[src/rtl/fp_pkg.sv]
// Shared widths, constants and flag bundle for the single-precision add/subtract pipeline.
package fp_pkg;

    localparam int unsigned EXP_W    = 8;
    localparam int unsigned FRAC_W   = 23;
    localparam int unsigned MAN_W    = FRAC_W + 1;
    localparam int unsigned EXP_BIAS = 127;
    localparam int unsigned EXP_MAX  = 255;

    localparam logic [31:0] QNAN    = 32'h7FC00000;
    localparam logic [31:0] POS_INF = 32'h7F800000;

    typedef struct packed {
        logic overflow;
        logic underflow;
        logic inexact;
    } fp_flags_t;

endpackage

[src/rtl/fp_lzc24.sv]
// Combinational 24-bit leading-zero counter; count is 24 and zero is set for an all-zero input.
module fp_lzc24 (
    input  logic [23:0] d,
    output logic [4:0]  count,
    output logic        zero
);

    always_comb begin
        count = 5'd24;
        zero  = 1'b1;
        // Ascending scan: the last hit is the most significant set bit.
        for (int i = 0; i < 24; i++) begin
            if (d[i]) begin
                count = 5'(23 - i);
                zero  = 1'b0;
            end
        end
    end

endmodule

[src/rtl/fp_normalize_pack.sv]
// Normalize, round-to-nearest-even and pack stage of the FP add/subtract pipeline.
// Define FP_DENORM_EN to produce subnormal results instead of flushing tiny results to zero.
module fp_normalize_pack #(
    parameter int unsigned EXP_W  = 8,
    parameter int unsigned FRAC_W = 23
) (
    input  logic                    clk,
    input  logic                    rst,
    input  logic                    in_valid,
    output logic                    in_ready,
    input  logic                    in_sign,
    input  logic [EXP_W-1:0]        in_exp,
    input  logic [FRAC_W+1:0]       in_man,
    input  logic [2:0]              in_grs,
    input  logic                    in_nan,
    input  logic                    in_inf,
    output logic                    out_valid,
    input  logic                    out_ready,
    output logic [EXP_W+FRAC_W:0]   result,
    output logic                    flag_overflow,
    output logic                    flag_underflow,
    output logic                    flag_inexact
);
    import fp_pkg::*;

    localparam int unsigned EW = EXP_W + 2;

    // Handshake: each stage loads when empty or when the stage after it loads.
    logic a_valid, b_valid, a_load, b_load;
    assign b_load    = !b_valid || out_ready;
    assign a_load    = !a_valid || b_load;
    assign in_ready  = a_load;
    assign out_valid = b_valid;

    // Stage A: normalize
    logic [4:0]          lz;
    logic                lz_zero;
    logic [25:0]         shl;
    logic [MAN_W-1:0]    n_man;
    logic                n_g, n_r, n_s, n_zero;
    logic signed [EW-1:0] n_exp;

    fp_lzc24 u_lzc (
        .d     (in_man[23:0]),
        .count (lz),
        .zero  (lz_zero)
    );

    always_comb begin
        shl   = '0;
        n_man = in_man[24:1];
        n_g   = in_man[0];
        n_r   = in_grs[2];
        n_s   = in_grs[1] | in_grs[0];
        n_exp = $signed({2'b00, in_exp}) + EW'(1);
        if (!in_man[24]) begin
            shl   = {in_man[23:0], in_grs[2:1]} << lz;
            n_man = shl[25:2];
            n_g   = shl[1];
            n_r   = shl[0];
            n_s   = in_grs[0];
            n_exp = $signed({2'b00, in_exp}) - $signed({{(EW-5){1'b0}}, lz});
        end
    end

    assign n_zero = !in_man[24] && lz_zero && (in_grs == 3'b000);

    logic                 a_sign, a_g, a_r, a_s, a_nan, a_inf, a_zero;
    logic [MAN_W-1:0]     a_man;
    logic signed [EW-1:0] a_exp;

    always_ff @(posedge clk) begin
        if (a_load && in_valid) begin
            a_sign <= in_sign;
            a_exp  <= n_exp;
            a_man  <= n_man;
            a_g    <= n_g;
            a_r    <= n_r;
            a_s    <= n_s;
            a_nan  <= in_nan;
            a_inf  <= in_inf;
            a_zero <= n_zero;
        end
    end

    // Stage B: round and pack
    logic                  rnd_inc, rnd_carry;
    logic [FRAC_W-1:0]     rnd_frac;
    logic signed [EW-1:0]  exp_r;
    logic [EXP_W+FRAC_W:0] b_res;
    fp_flags_t             b_flags, flags_q;

    assign rnd_inc              = a_g && (a_r || a_s || a_man[0]);
    assign {rnd_carry, rnd_frac} = {1'b0, a_man[FRAC_W-1:0]} + {{FRAC_W{1'b0}}, rnd_inc};
    assign exp_r                = a_exp + $signed({{(EW-1){1'b0}}, rnd_carry});

`ifdef FP_DENORM_EN
    logic signed [EW-1:0] dn_amt;
    logic [4:0]           dn_sh;
    logic [51:0]          dn_ext;
    logic [MAN_W-1:0]     dn_man, dn_sum;
    logic                 dn_g, dn_r, dn_s, dn_inc;

    assign dn_amt = EW'(1) - a_exp;
    assign dn_sh  = (dn_amt > EW'(25)) ? 5'd25 : dn_amt[4:0];
    assign dn_ext = {a_man, a_g, a_r, 26'b0} >> dn_sh;
    assign dn_man = dn_ext[51:28];
    assign dn_g   = dn_ext[27];
    assign dn_r   = dn_ext[26];
    assign dn_s   = a_s || (|dn_ext[25:0]);
    assign dn_inc = dn_g && (dn_r || dn_s || dn_man[0]);
    assign dn_sum = dn_man + {{(MAN_W-1){1'b0}}, dn_inc};
`endif

    always_comb begin
        b_res   = {a_sign, exp_r[EXP_W-1:0], rnd_frac};
        b_flags = '{overflow: 1'b0, underflow: 1'b0, inexact: a_g | a_r | a_s};
        if (a_nan) begin
            b_res   = QNAN;
            b_flags = '0;
        end else if (a_inf) begin
            b_res   = {a_sign, POS_INF[30:0]};
            b_flags = '0;
        end else if (a_zero) begin
            b_res   = {a_sign, 31'h0};
            b_flags = '0;
        end else if (a_exp <= EW'(0)) begin
`ifdef FP_DENORM_EN
            // Hidden-bit carry out of the subnormal lands in the exponent LSB.
            b_res   = {a_sign, 7'h00, dn_sum[23], dn_sum[22:0]};
            b_flags = '{overflow: 1'b0, underflow: 1'b1, inexact: dn_g | dn_r | dn_s};
`else
            b_res   = {a_sign, 31'h0};
            b_flags = '{overflow: 1'b0, underflow: 1'b1,
                        inexact: (|a_man) | a_g | a_r | a_s};
`endif
        end else if (exp_r >= $signed(EW'(EXP_MAX))) begin
            b_res   = {a_sign, POS_INF[30:0]};
            b_flags = '{overflow: 1'b1, underflow: 1'b0, inexact: 1'b1};
        end
    end

    always_ff @(posedge clk) begin
        if (rst) begin
            a_valid <= 1'b0;
            b_valid <= 1'b0;
            result  <= '0;
            flags_q <= '0;
        end else begin
            if (a_load) a_valid <= in_valid;
            if (b_load) b_valid <= a_valid;
            if (b_load && a_valid) begin
                result  <= b_res;
                flags_q <= b_flags;
            end
        end
    end

    assign flag_overflow  = flags_q.overflow;
    assign flag_underflow = flags_q.underflow;
    assign flag_inexact   = flags_q.inexact;

endmodule
[config.mk]
export PLATFORM = asap7
export DESIGN_NAME = fp_normalize_pack
export DESIGN_NICKNAME = d
export VERILOG_FILES = /design/src/rtl/fp_pkg.sv /design/src/rtl/fp_lzc24.sv /design/src/rtl/fp_normalize_pack.sv
export SDC_FILE = /design/constraint.sdc
export NUM_CORES = 1
export LEC_CHECK = 0
export ABC_AREA = 0
export BUFFER_PORTS_ARGS = -buffer_cell BUFx2_ASAP7_75t_R
export CAP_MARGIN = 0
export CORE_MARGIN = 2
export CORE_UTILIZATION = 30
export CORNER = TC
export CTS_CLUSTER_DIAMETER = 15
export DETAILED_ROUTE_END_ITERATION = 12
export SKIP_CTS_REPAIR_TIMING = 1
export SLEW_MARGIN = 25
export SYNTH_ARGS = -nofsm -noshare
export SYNTH_HDL_FRONTEND = slang
export SYNTH_SLANG_ARGS = --single-unit
[constraint.sdc]
# times in ps, capacitances in fF
create_clock -name clk -period 630 [get_ports clk]
set_input_delay 31.5 -clock clk [delete_from_list [all_inputs] [get_ports clk]]
set_output_delay 31.5 -clock clk [all_outputs]
set_load 0.5 [all_outputs]
==> impl_metrics.env, run 1 <==
export IMPL_grt_pass1_wl_mm=3.47
export IMPL_min_period_ps=552
export IMPL_synth_cell_types=39
export IMPL_clk_latency_ps=64
export IMPL_clock_path_buffers=2
export IMPL_hold_violations=0
export IMPL_min_from="in_valid"
export IMPL_wl_mm=2.26
export IMPL_status="finished clean"
export IMPL_wl_per_cell_um=2.45
export IMPL_cap_violations=0
export IMPL_relSlewSlack_pct=53.4
export IMPL_irDropWorstVdd_v=0.00129
export IMPL_place_port_buffers=79
export IMPL_drive_gt1_share_pct=36.5
export IMPL_cp_startpoint="a_man[3]$_DFFE_PP_"
export IMPL_tightestPinTransition_ps=149
export IMPL_drt_first_pass_iters=4
export IMPL_pwr_density_cell_nw_per_um2=4110
export IMPL_slew_violations=0
export IMPL_cts_root_buf="BUFx4"
export IMPL_grt_pass1_vias=6324
export IMPL_ys_ff_latch=78
export IMPL_netlist_instances=738
export IMPL_grt_use_total_pct=5.93
export IMPL_drtIter0Drc=164
export IMPL_finalCritPeriodShare_pct=87.6
export IMPL_syn_area_sq_um=88.5
export IMPL_largest_register_ffs=32
export IMPL_cts_buffers=9
export IMPL_die_height_um=21.2
export IMPL_rsz0062_at_grt="false"
export IMPL_hpwlAfterDp_mm=1.76
export IMPL_fp_dieW_um=21.2
export IMPL_vias=7226
export IMPL_route_antenna_remaining_nets=0
export IMPL_areaGrowthSynthToFinish_pct=9.66
export IMPL_reg2reg_from="a_man[3]$_DFFE_PP_"
export IMPL_hold_ws_ps=2.54
export IMPL_n_antenna_cell=0
export IMPL_reg_largest_list="result (32), a_man (24), a_exp (10)"
export IMPL_cts_tree="done"
export IMPL_wl_m4_um=247
export IMPL_start_kind="flip-flop"
export IMPL_placedCellCount=896
export IMPL_fmaxAchievable_ghz=1.81
export IMPL_num_rows=63
export IMPL_dieArea_sq_um=448
export IMPL_synth_nets=782
export IMPL_nets=834
export IMPL_ios=80
export IMPL_hold_path_class="primary input to flip-flop"
export IMPL_clkTransAtPathRegs_ps=24
export IMPL_htree_levels=3
export IMPL_grt_max_degree=43
export IMPL_power_leakage_uw=0.0787
export IMPL_top_register="result"
export IMPL_setup_tns_ps=0
export IMPL_clock_sinks=78
export IMPL_crit_fanout=8
export IMPL_finClkSkew_ps=4.94
export IMPL_yosys_warnings=1
export IMPL_critical_path_class="flip-flop to flip-flop"
export IMPL_dr_wl_m3_um=981
export IMPL_avgSynthCellArea_sq_um=0.120
export IMPL_arrival_ps=611
export IMPL_ys_seq_area_share_pct=25.7
export IMPL_crit_path_end_kind="flip-flop"
export IMPL_gp_congestion=0.593
export IMPL_worst_ep_required_time_ps=690
export IMPL_grt_remaining_overflow=0
export IMPL_initial_utilization_pct=30.4
export IMPL_nFillCells=1468
export IMPL_core_region_area_sq_um=291
export IMPL_wl_m2_um=935
export IMPL_avgViaCountPerCell=7.85
export IMPL_stdcell_count=921
export IMPL_drc_errors=0
export IMPL_setup_violations=0
cell usage in the layout, fill, tap and decap left out, types with 5 or more instances in the layout:
cell type,n
AND2x2,33
AND3x1,35
AND4x1,14
AO211x2,8
AO21x1,57
AO221x1,28
AO32x1,30
AOI211x1,16
AOI21x1,20
AOI22x1,5
BUFx2,89
BUFx4,9
DFFHQNx1,78
INVx1,84
NAND2x1,28
NOR2x1,28
OA211x2,33
OA21x2,46
OAI21x1,14
OAI22x1,5
OR2x2,20
OR3x1,35
OR4x1,16
XNOR2x2,12
XOR2x2,16
metal layers:
| metal | global-route usage, % | share of wire, % | up-vias |
|---|---|---|---|
| M1 | - | - | 2813 |
| M2 | 14.5 | 41 | 3900 |
| M3 | 10.3 | 43 | 457 |
| M4 | 2.16 | 11 | 56 |
| M5 | 2.09 | 4.1 | 0 |
| M6 | 0 | 0 | 0 |
| M7 | 0 | 0 | - |
area by class of cell:
type | count | area, sq um | area share, %
multi-input cells | 524 | 58.1 | 59.9
repair buffers | 93 | 6.91 | 7.12
clock buffers | 15 | 1.84 | 1.89
clock inverters | 1 | 0.0729 | 0.0751
inverters | 84 | 3.67 | 3.79
flip-flops and latches | 78 | 22.7 | 23.4
well taps | 126 | 3.67 | 3.79
worst max-delay path, cell delays in order, from the launching register on:
cell      delay, ps
DFFHQNx1         69
OR5x1            65
OR4x1            53
OR5x1            72
OR3x1            50
OR3x1            57
OR3x1            42
XOR2x2           30
AO21x1           28
OR3x2            49
OA21x2           30
path summary, 6_finish.rpt:
| path | to | slack (ps) | cells past startpoint |
|---|---|---|---|
| max reg2reg | result[23]$_SDFFE_PP0P_ | 78 | 10 |
| min | a_valid$_SDFFE_PP0P_ | 3 | 3 |
| min reg2reg | result[21]$_SDFFE_PP0P_ | 53 | 1 |
| max | result[23]$_SDFFE_PP0P_ | 78 | 10 |
cells in the mapped netlist (all sizes together):
library cell | number | area [sq um]
AND2 | 34 | 3.03
AND3 | 35 | 3.06
AND4 | 14 | 1.43
AND5 | 4 | 0.467
AO21 | 57 | 4.99
AO211 | 8 | 1.87
AO22 | 2 | 0.262
AO221 | 28 | 4.08
AO222 | 1 | 0.175
AO31 | 2 | 0.467
AO32 | 30 | 3.50
AOI21 | 20 | 2.33
AOI211 | 16 | 2.80
AOI22 | 5 | 0.729
AOI221 | 1 | 0.204
BUF | 52 | 3.95
DFFHQN | 78 | 22.7
FA | 1 | 0.204
INV | 84 | 3.67
MAJ | 3 | 0.394
NAND2 | 28 | 2.45
NOR2 | 28 | 2.45
OA21 | 46 | 4.69
OA211 | 33 | 3.85
OA22 | 3 | 0.437
OA31 | 1 | 0.219
OA33 | 1 | 0.146
OAI21 | 14 | 1.63
OAI22 | 5 | 0.729
OR2 | 20 | 1.75
OR3 | 36 | 3.16
OR4 | 16 | 1.63
OR5 | 4 | 0.467
XNOR2 | 12 | 1.92
XOR2 | 16 | 2.57
cell families after synthesis:
kind of cell    Yosys count  share of synthesized area, %
compound gates          273                          37.4
simple gates            219                          22.5
buf+inv                 136                          8.62
flops                    78                          25.7
xor+xnor                 28                          5.08
fa+ha+maj                 4                         0.676
power by group:
part | switching (uW) | internal, uW | leakage, uW
Clock | 48.6 | 53.4 | 0.00241
Sequential | 15.6 | 163 | 0.0176
Combinational | 59.0 | 59.6 | 0.0588
Total | 123 | 276 | 0.0787
metrics by stage:
| step | worst slack [ps] | util (%) | total power, uW | cell area, sq um |
|---|---|---|---|---|
| after floorplan | 112 | - | 279 | 88.5 |
| after global placement | 90.8 | 32.4 | 301 | 94.4 |
| after detailed placement | 84.6 | 32.4 | 302 | 94.4 |
| after CTS | 79.7 | 33.1 | 399 | 96.4 |
| after global routing | 63.5 | 33.3 | 412 | 97.0 |
| final | 78.4 | 33.3 | 399 | 97.0 |
(Power assumes the default switching activity.)
==> inputs of run 2 (changes only) <==
==> constraint.sdc (replaced) <==
# times in ps, capacitances in fF
create_clock -name clk -period 630 [get_ports clk]
set_input_delay 63 -clock clk [delete_from_list [all_inputs] [get_ports clk]]
set_output_delay 63 -clock clk [all_outputs]
set_load 0.5 [all_outputs]
==> impl_metrics.env, run 2 (synthesis gave the netlist of run 1 again) <==
export IMPL_min_period_ps=551
export IMPL_grt_pass1_wl_mm=3.45
export IMPL_reg2reg_from="a_man[3]$_DFFE_PP_"
export IMPL_relSlewSlack_pct=53.1
export IMPL_status="finished clean"
export IMPL_timing_critical_path_mode_cell="OR3x1"
export IMPL_cp_top_family="simple AND/OR/NAND/NOR gates"
export IMPL_mostFrequentLayoutCell="INVx1"
export IMPL_htree_levels=3
export IMPL_final_util_pct=33.1
export IMPL_grt_use_total_pct=5.89
export IMPL_cts_tree="done"
export IMPL_drt_first_pass_iters=4
export IMPL_core_region_area_sq_um=291
export IMPL_place_port_buffers=79
export IMPL_finClkSkew_ps=4.27
export IMPL_slowest_delay_ps=72
export IMPL_crit_fanout=8
export IMPL_fp_dieW_um=21.2
export IMPL_cts_buffers=9
export IMPL_cts_root_buf="BUFx4"
export IMPL_worst_ep_required_time_ps=689
export IMPL_n_antenna_cell=0
export IMPL_wl_mm=2.27
export IMPL_hpwlAfterDp_mm=1.77
export IMPL_tightestPinTransition_ps=150
export IMPL_drc_errors=0
export IMPL_route_antenna_remaining_nets=0
export IMPL_arrival_ps=610
export IMPL_die_height_um=21.2
export IMPL_slew_violations=0
export IMPL_placedCellCount=898
export IMPL_cp_startpoint="a_man[3]$_DFFE_PP_"
export IMPL_fmaxAchievable_ghz=1.82
export IMPL_crit_path_end_kind="flip-flop"
export IMPL_start_kind="flip-flop"
export IMPL_worstPathCellList="OR5x1 -> OR4x1 -> OR5x1 -> OR3x1 -> OR3x1 -> OR3x1 -> XOR2x2 -> AO21x1 -> OR3x2 -> OA21x2"
export IMPL_nets=827
export IMPL_irDropWorstVdd_v=0.00103
export IMPL_grt_max_degree=43
export IMPL_clock_sinks=78
export IMPL_critical_path_class="flip-flop to flip-flop"
export IMPL_most_common_layout_cells="INVx1 (84), BUFx2 (80), DFFHQNx1 (78), AO21x1 (57), OA21x2 (46)"
export IMPL_grt_pass1_vias=6218
export IMPL_clk_latency_ps=63
export IMPL_setup_violations=0
export IMPL_stdcell_count=913
export IMPL_hold_path_class="primary input to flip-flop"
export IMPL_reg_largest_list="result (32), a_man (24), a_exp (10)"
export IMPL_drive_gt1_share_pct=35.8
export IMPL_ios=80
export IMPL_rsz0062_at_grt="false"
export IMPL_dieArea_sq_um=448
export IMPL_initial_utilization_pct=30.4
export IMPL_crit_buf_inv=0
export IMPL_clkTransAtPathRegs_ps=24
export IMPL_drtIter0Drc=236
export IMPL_hold_violations=0
export IMPL_pwr_density_cell_nw_per_um2=4080
export IMPL_gp_congestion=0.578
export IMPL_cap_violations=0
export IMPL_power_leakage_uw=0.0781
export IMPL_grt_remaining_overflow=0
export IMPL_min_from="rst"
export IMPL_finalCritPeriodShare_pct=87.4
export IMPL_avgViaCountPerCell=7.86
export IMPL_areaGrowthSynthToFinish_pct=8.87
export IMPL_wl_per_cell_um=2.48
export IMPL_vias=7180
export IMPL_largest_register_ffs=32
export IMPL_top_register="result"
export IMPL_clock_path_buffers=2
export IMPL_setup_tns_ps=0
export IMPL_num_rows=63
export IMPL_cpMaxStageDelayCell="OR5x1"
-- run 2: power breakdown --
| group | total [uW] | switching (uW) | internal (uW) |
|---|---|---|---|
| registers | 178 | 15.6 | 163 |
| clock network | 97.0 | 48.7 | 48.3 |
| logic | 118 | 59.0 | 59.1 |
| total | 393 | 123 | 270 |
-- run 2: through the flow --
step	worst slack [ps]	total power [uW]	hold slack, ps	area [sq um]
CTS	82.1	394	14.4	96.3
global placement	91.1	302	52.9	94.6
finish	79.1	393	15.8	96.3
global route	67.1	407	13.3	96.3
floorplan	100	279	50.6	88.5
detailed placement	87.8	302	53.0	94.6
-- run 2: routing by layer --
layer	vias to the layer above	global-route usage, %	routed length (um)
M1	2798	-	-
M2	3868	14.7	939
M3	452	10.2	992
M4	60	1.92	237
M5	2	2.09	97
M6	0	0	0
M7	-	0	0
-- run 2: final cells by class --
cell class                      count  area (sq um)
Fill cell                        1427           195
Multi-Input combinational cell    524          58.1
Sequential cell                    78          22.7
Timing Repair Buffer               86          6.37
Inverter                           84          3.67
Tap cell                          126          3.67
Clock buffer                       13          1.60
Clock inverter                      2         0.146
-- run 2: path summary, 6_finish.rpt --
| kind | endpoint | slack (ps) | cells after the start |
|---|---|---|---|
| worst max-delay path | result[30]$_SDFFE_PP0P_ | 79 | 10 |
| worst max register to register | result[30]$_SDFFE_PP0P_ | 79 | 10 |
| worst min register to register | result[21]$_SDFFE_PP0P_ | 52 | 1 |
| worst min-delay path | a_valid$_SDFFE_PP0P_ | 16 | 2 |
==> inputs of run 3 (changes only) <==
--- a/config.mk
+++ b/config.mk
@@ -5,7 +5,7 @@
 export SDC_FILE = /design/constraint.sdc
 export NUM_CORES = 1
 export LEC_CHECK = 0
-export ABC_AREA = 0
+export ABC_AREA = 1
 export BUFFER_PORTS_ARGS = -buffer_cell BUFx2_ASAP7_75t_R
 export CAP_MARGIN = 0
 export CORE_MARGIN = 2
==> impl_metrics.env, run 3 <==
export IMPL_largest_register_ffs=32
export IMPL_reg_largest_list="result (32), a_man (24), a_exp (10)"
export IMPL_crit_path_end_kind="flip-flop"
export IMPL_yosysTopAreaCell="DFFHQNx1"
export IMPL_intPower_uw=271
export IMPL_cap_violations=0
export IMPL_synth_nets=933
export IMPL_synth_area_leaders="DFFHQNx1 (23%), AOI21x1 (10%), OAI21x1 (10%), NAND2x1 (9.8%), AO21x1 (8.1%)"
export IMPL_start_kind="flip-flop"
export IMPL_fp_dieW_um=22.2
export IMPL_finalCritPeriodShare_pct=87.2
export IMPL_pwr_density_cell_nw_per_um2=3930
export IMPL_place_port_buffers=79
export IMPL_worst_ep_required_time_ps=679
export IMPL_cts_tree="done"
export IMPL_clkTransAtPathRegs_ps=23
export IMPL_fmaxAchievable_ghz=1.82
export IMPL_synth_cell_types=39
export IMPL_synth_top_flop_cell="DFFHQNx1"
export IMPL_n_antenna_cell=0
export IMPL_rsz0062_at_grt="false"
export IMPL_synthTopCellsByCount="INVx1 (130), NAND2x1 (111), AO21x1 (92)"
export IMPL_initial_utilization_pct=30.7
export IMPL_netlist_instances=889
export IMPL_setup_tns_ps=0
export IMPL_hold_violations=0
export IMPL_areaGrowthSynthToFinish_pct=9.26
export IMPL_yosys_warnings=1
export IMPL_htree_levels=3
export IMPL_grt_pass1_vias=6750
export IMPL_synth_top_area_share_pct=23.0
export IMPL_vias=7390
export IMPL_p_clk_share_pct=21.0
export IMPL_power_leakage_uw=0.0818
export IMPL_synth_async_reset_ratio_pct=0
export IMPL_most_common_layout_cells="INVx1 (129), NAND2x1 (111), AO21x1 (92), AOI21x1 (88), OAI21x1 (87)"
export IMPL_crit_buf_inv=1
export IMPL_arrival_ps=598
export IMPL_ys_ff_latch=78
export IMPL_core_region_area_sq_um=322
export IMPL_mostFrequentLayoutCell="INVx1"
export IMPL_yosysMostFrequentCell="INVx1"
export IMPL_grt_use_total_pct=5.73
export IMPL_p_sw_share_pct=36.2
export IMPL_die_height_um=22.2
export IMPL_cts_buffers=9
export IMPL_min_period_ps=549
export IMPL_slowest_delay_ps=74
export IMPL_critical_path_class="flip-flop to flip-flop"
export IMPL_p_seq_share_pct=42.1
export IMPL_worstPathCellList="NOR2x2 -> AND2x4 -> AND3x2 -> NAND2x2 -> NOR2x2 -> AND3x2 -> NAND2x2 -> NOR3x2 -> NAND3x2 -> NOR3x2 -> NAND3x2 -> NOR2x2 -> NAND2x2 -> XOR2x1 -> NAND2x1 -> NAND2x1 -> AOI21x1 -> BUFx3 -> NAND2x1 -> AOI21x1"
export IMPL_clk_latency_ps=63
export IMPL_cts_root_buf="BUFx4"
export IMPL_num_rows=66
export IMPL_avgSynthCellArea_sq_um=0.111
export IMPL_cpMaxStageDelayCell="DFFHQNx1"
export IMPL_drc_errors=0
export IMPL_grt_max_degree=43
export IMPL_wl_m2_mm=1.12
export IMPL_hold_ws_ps=19.6
export IMPL_dr_wl_m3_um=967
export IMPL_clock_path_buffers=2
export IMPL_hpwlAfterDp_mm=1.94
export IMPL_wl_mm=2.33
export IMPL_drt_first_pass_iters=4
export IMPL_crit_fanout=22
export IMPL_drtIter0Drc=109
export IMPL_gp_congestion=0.573
export IMPL_ios=80
export IMPL_drive_gt1_share_pct=22.3
export IMPL_finClkSkew_ps=3.90
export IMPL_nets=995
export IMPL_avgViaCountPerCell=6.80
export IMPL_comb_power_share_pct=36.9
export IMPL_slew_violations=0
export IMPL_dieArea_sq_um=491
export IMPL_cp_top_family="simple AND/OR/NAND/NOR gates"
export IMPL_top_register="result"
export IMPL_status="finished clean"
export IMPL_grt_pass1_wl_mm=3.62
export IMPL_irDropWorstVdd_v=0.00112
export IMPL_route_antenna_remaining_nets=0
export IMPL_grt_remaining_overflow=0
export IMPL_wl_per_cell_um=2.14
export IMPL_syn_area_sq_um=99.0
export IMPL_ys_seq_area_share_pct=23.0
export IMPL_hold_path_class="primary input to flip-flop"
export IMPL_p_switching_uw=154
export IMPL_wl_m4_um=182
export IMPL_tightestPinTransition_ps=196
export IMPL_relSlewSlack_pct=38.8
export IMPL_clock_sinks=78
export IMPL_setup_violations=0
[run 3: changes by cell type after synthesis, sizes merged, moves of 28 or more]
cell   change
OAI21     +73
OA211     -30
NAND2     +88
AO21      +35
AO32      -29
INV       +46
AOI21     +68
AO221     -28
NOR2      +54
[run 3: final timing paths]
check                                             from                      end  slack (ps)  cells past startpoint
worst max register to register      a_man[0]$_DFFE_PP_  result[17]$_SDFFE_PP0P_          81                     20
worst min-delay path                            in_inf          a_inf$_DFFE_PP_          20                      2
worst max-delay path                a_man[0]$_DFFE_PP_  result[17]$_SDFFE_PP0P_          81                     20
worst min register to register  a_exp[9]$_SDFFCE_PP0P_   a_exp[9]$_SDFFCE_PP0P_          54                      1
[run 3: power groups by stage]
stage          sequential (uW)  combinational [uW]  clock (uW)
2_1_floorplan              182                 132           0
3_3_place_gp               185                 157           0
3_5_place_dp               185                 158           0
4_1_cts                    179                 158        90.5
5_1_grt                    180                 166        94.8
6_report                   179                 157        89.4
[run 3: logic make-up (layout without fill, tap and decap cells)]
logic type / Yosys count / after routing / synth area share (%)
DFF: 78 / 78 / 23.0
adders and majority gates: 2 / 2 / 0.339
and+or+nand+nor: 287 / 287 / 27.7
xor gates and xnor gates: 33 / 33 / 5.36
AOI/OAI and AO/OA: 318 / 318 / 34.7
buffers and inverters: 171 / 237 / 8.94
[run 3: through the flow]
stage	cell area [sq um]	instances	total power, uW	setup slack [ps]	util (%)
detailed placement	107	1072	342	82.3	33.1
finish	108	1087	425	80.6	33.6
floorplan	99.0	889	314	125	-
CTS	108	1087	428	82.8	33.6
global route	108	1087	441	53.1	33.6
global placement	107	1072	342	90.9	33.1
[run 3: layout make-up]
type | count | area, sq um
Tap cell | 132 | 3.85
Timing Repair Buffer | 92 | 6.90
Multi-Input combinational cell | 640 | 67.4
Sequential cell | 78 | 22.7
Fill cell | 1620 | 214
Inverter | 130 | 5.70
Clock buffer | 15 | 1.57
[run 3: worst register-to-register path, stage delays in order (launching register included)]
cell      delay (ps)
DFFHQNx1          74
NOR2x2            23
AND2x4            25
AND3x2            35
NAND2x2           15
NOR2x2            14
AND3x2            36
NAND2x2           17
NOR3x2            25
NAND3x2           23
NOR3x2            24
NAND3x2           18
NOR2x2            20
NAND2x2           15
XOR2x1            30
NAND2x1           23
NAND2x1           13
AOI21x1           13
BUFx3             50
NAND2x1           30
AOI21x1           15
[run 3: per-layer routing]
layer | part of all wire [%] | up-vias | track usage [%]
M1 | - | 3041 | -
M5 | 2.6 | 0 | 1.49
M3 | 42 | 314 | 9.61
M4 | 7.8 | 40 | 1.59
M2 | 48 | 3995 | 15.4
M6 | 0 | 0 | 0
M7 | 0 | - | 0
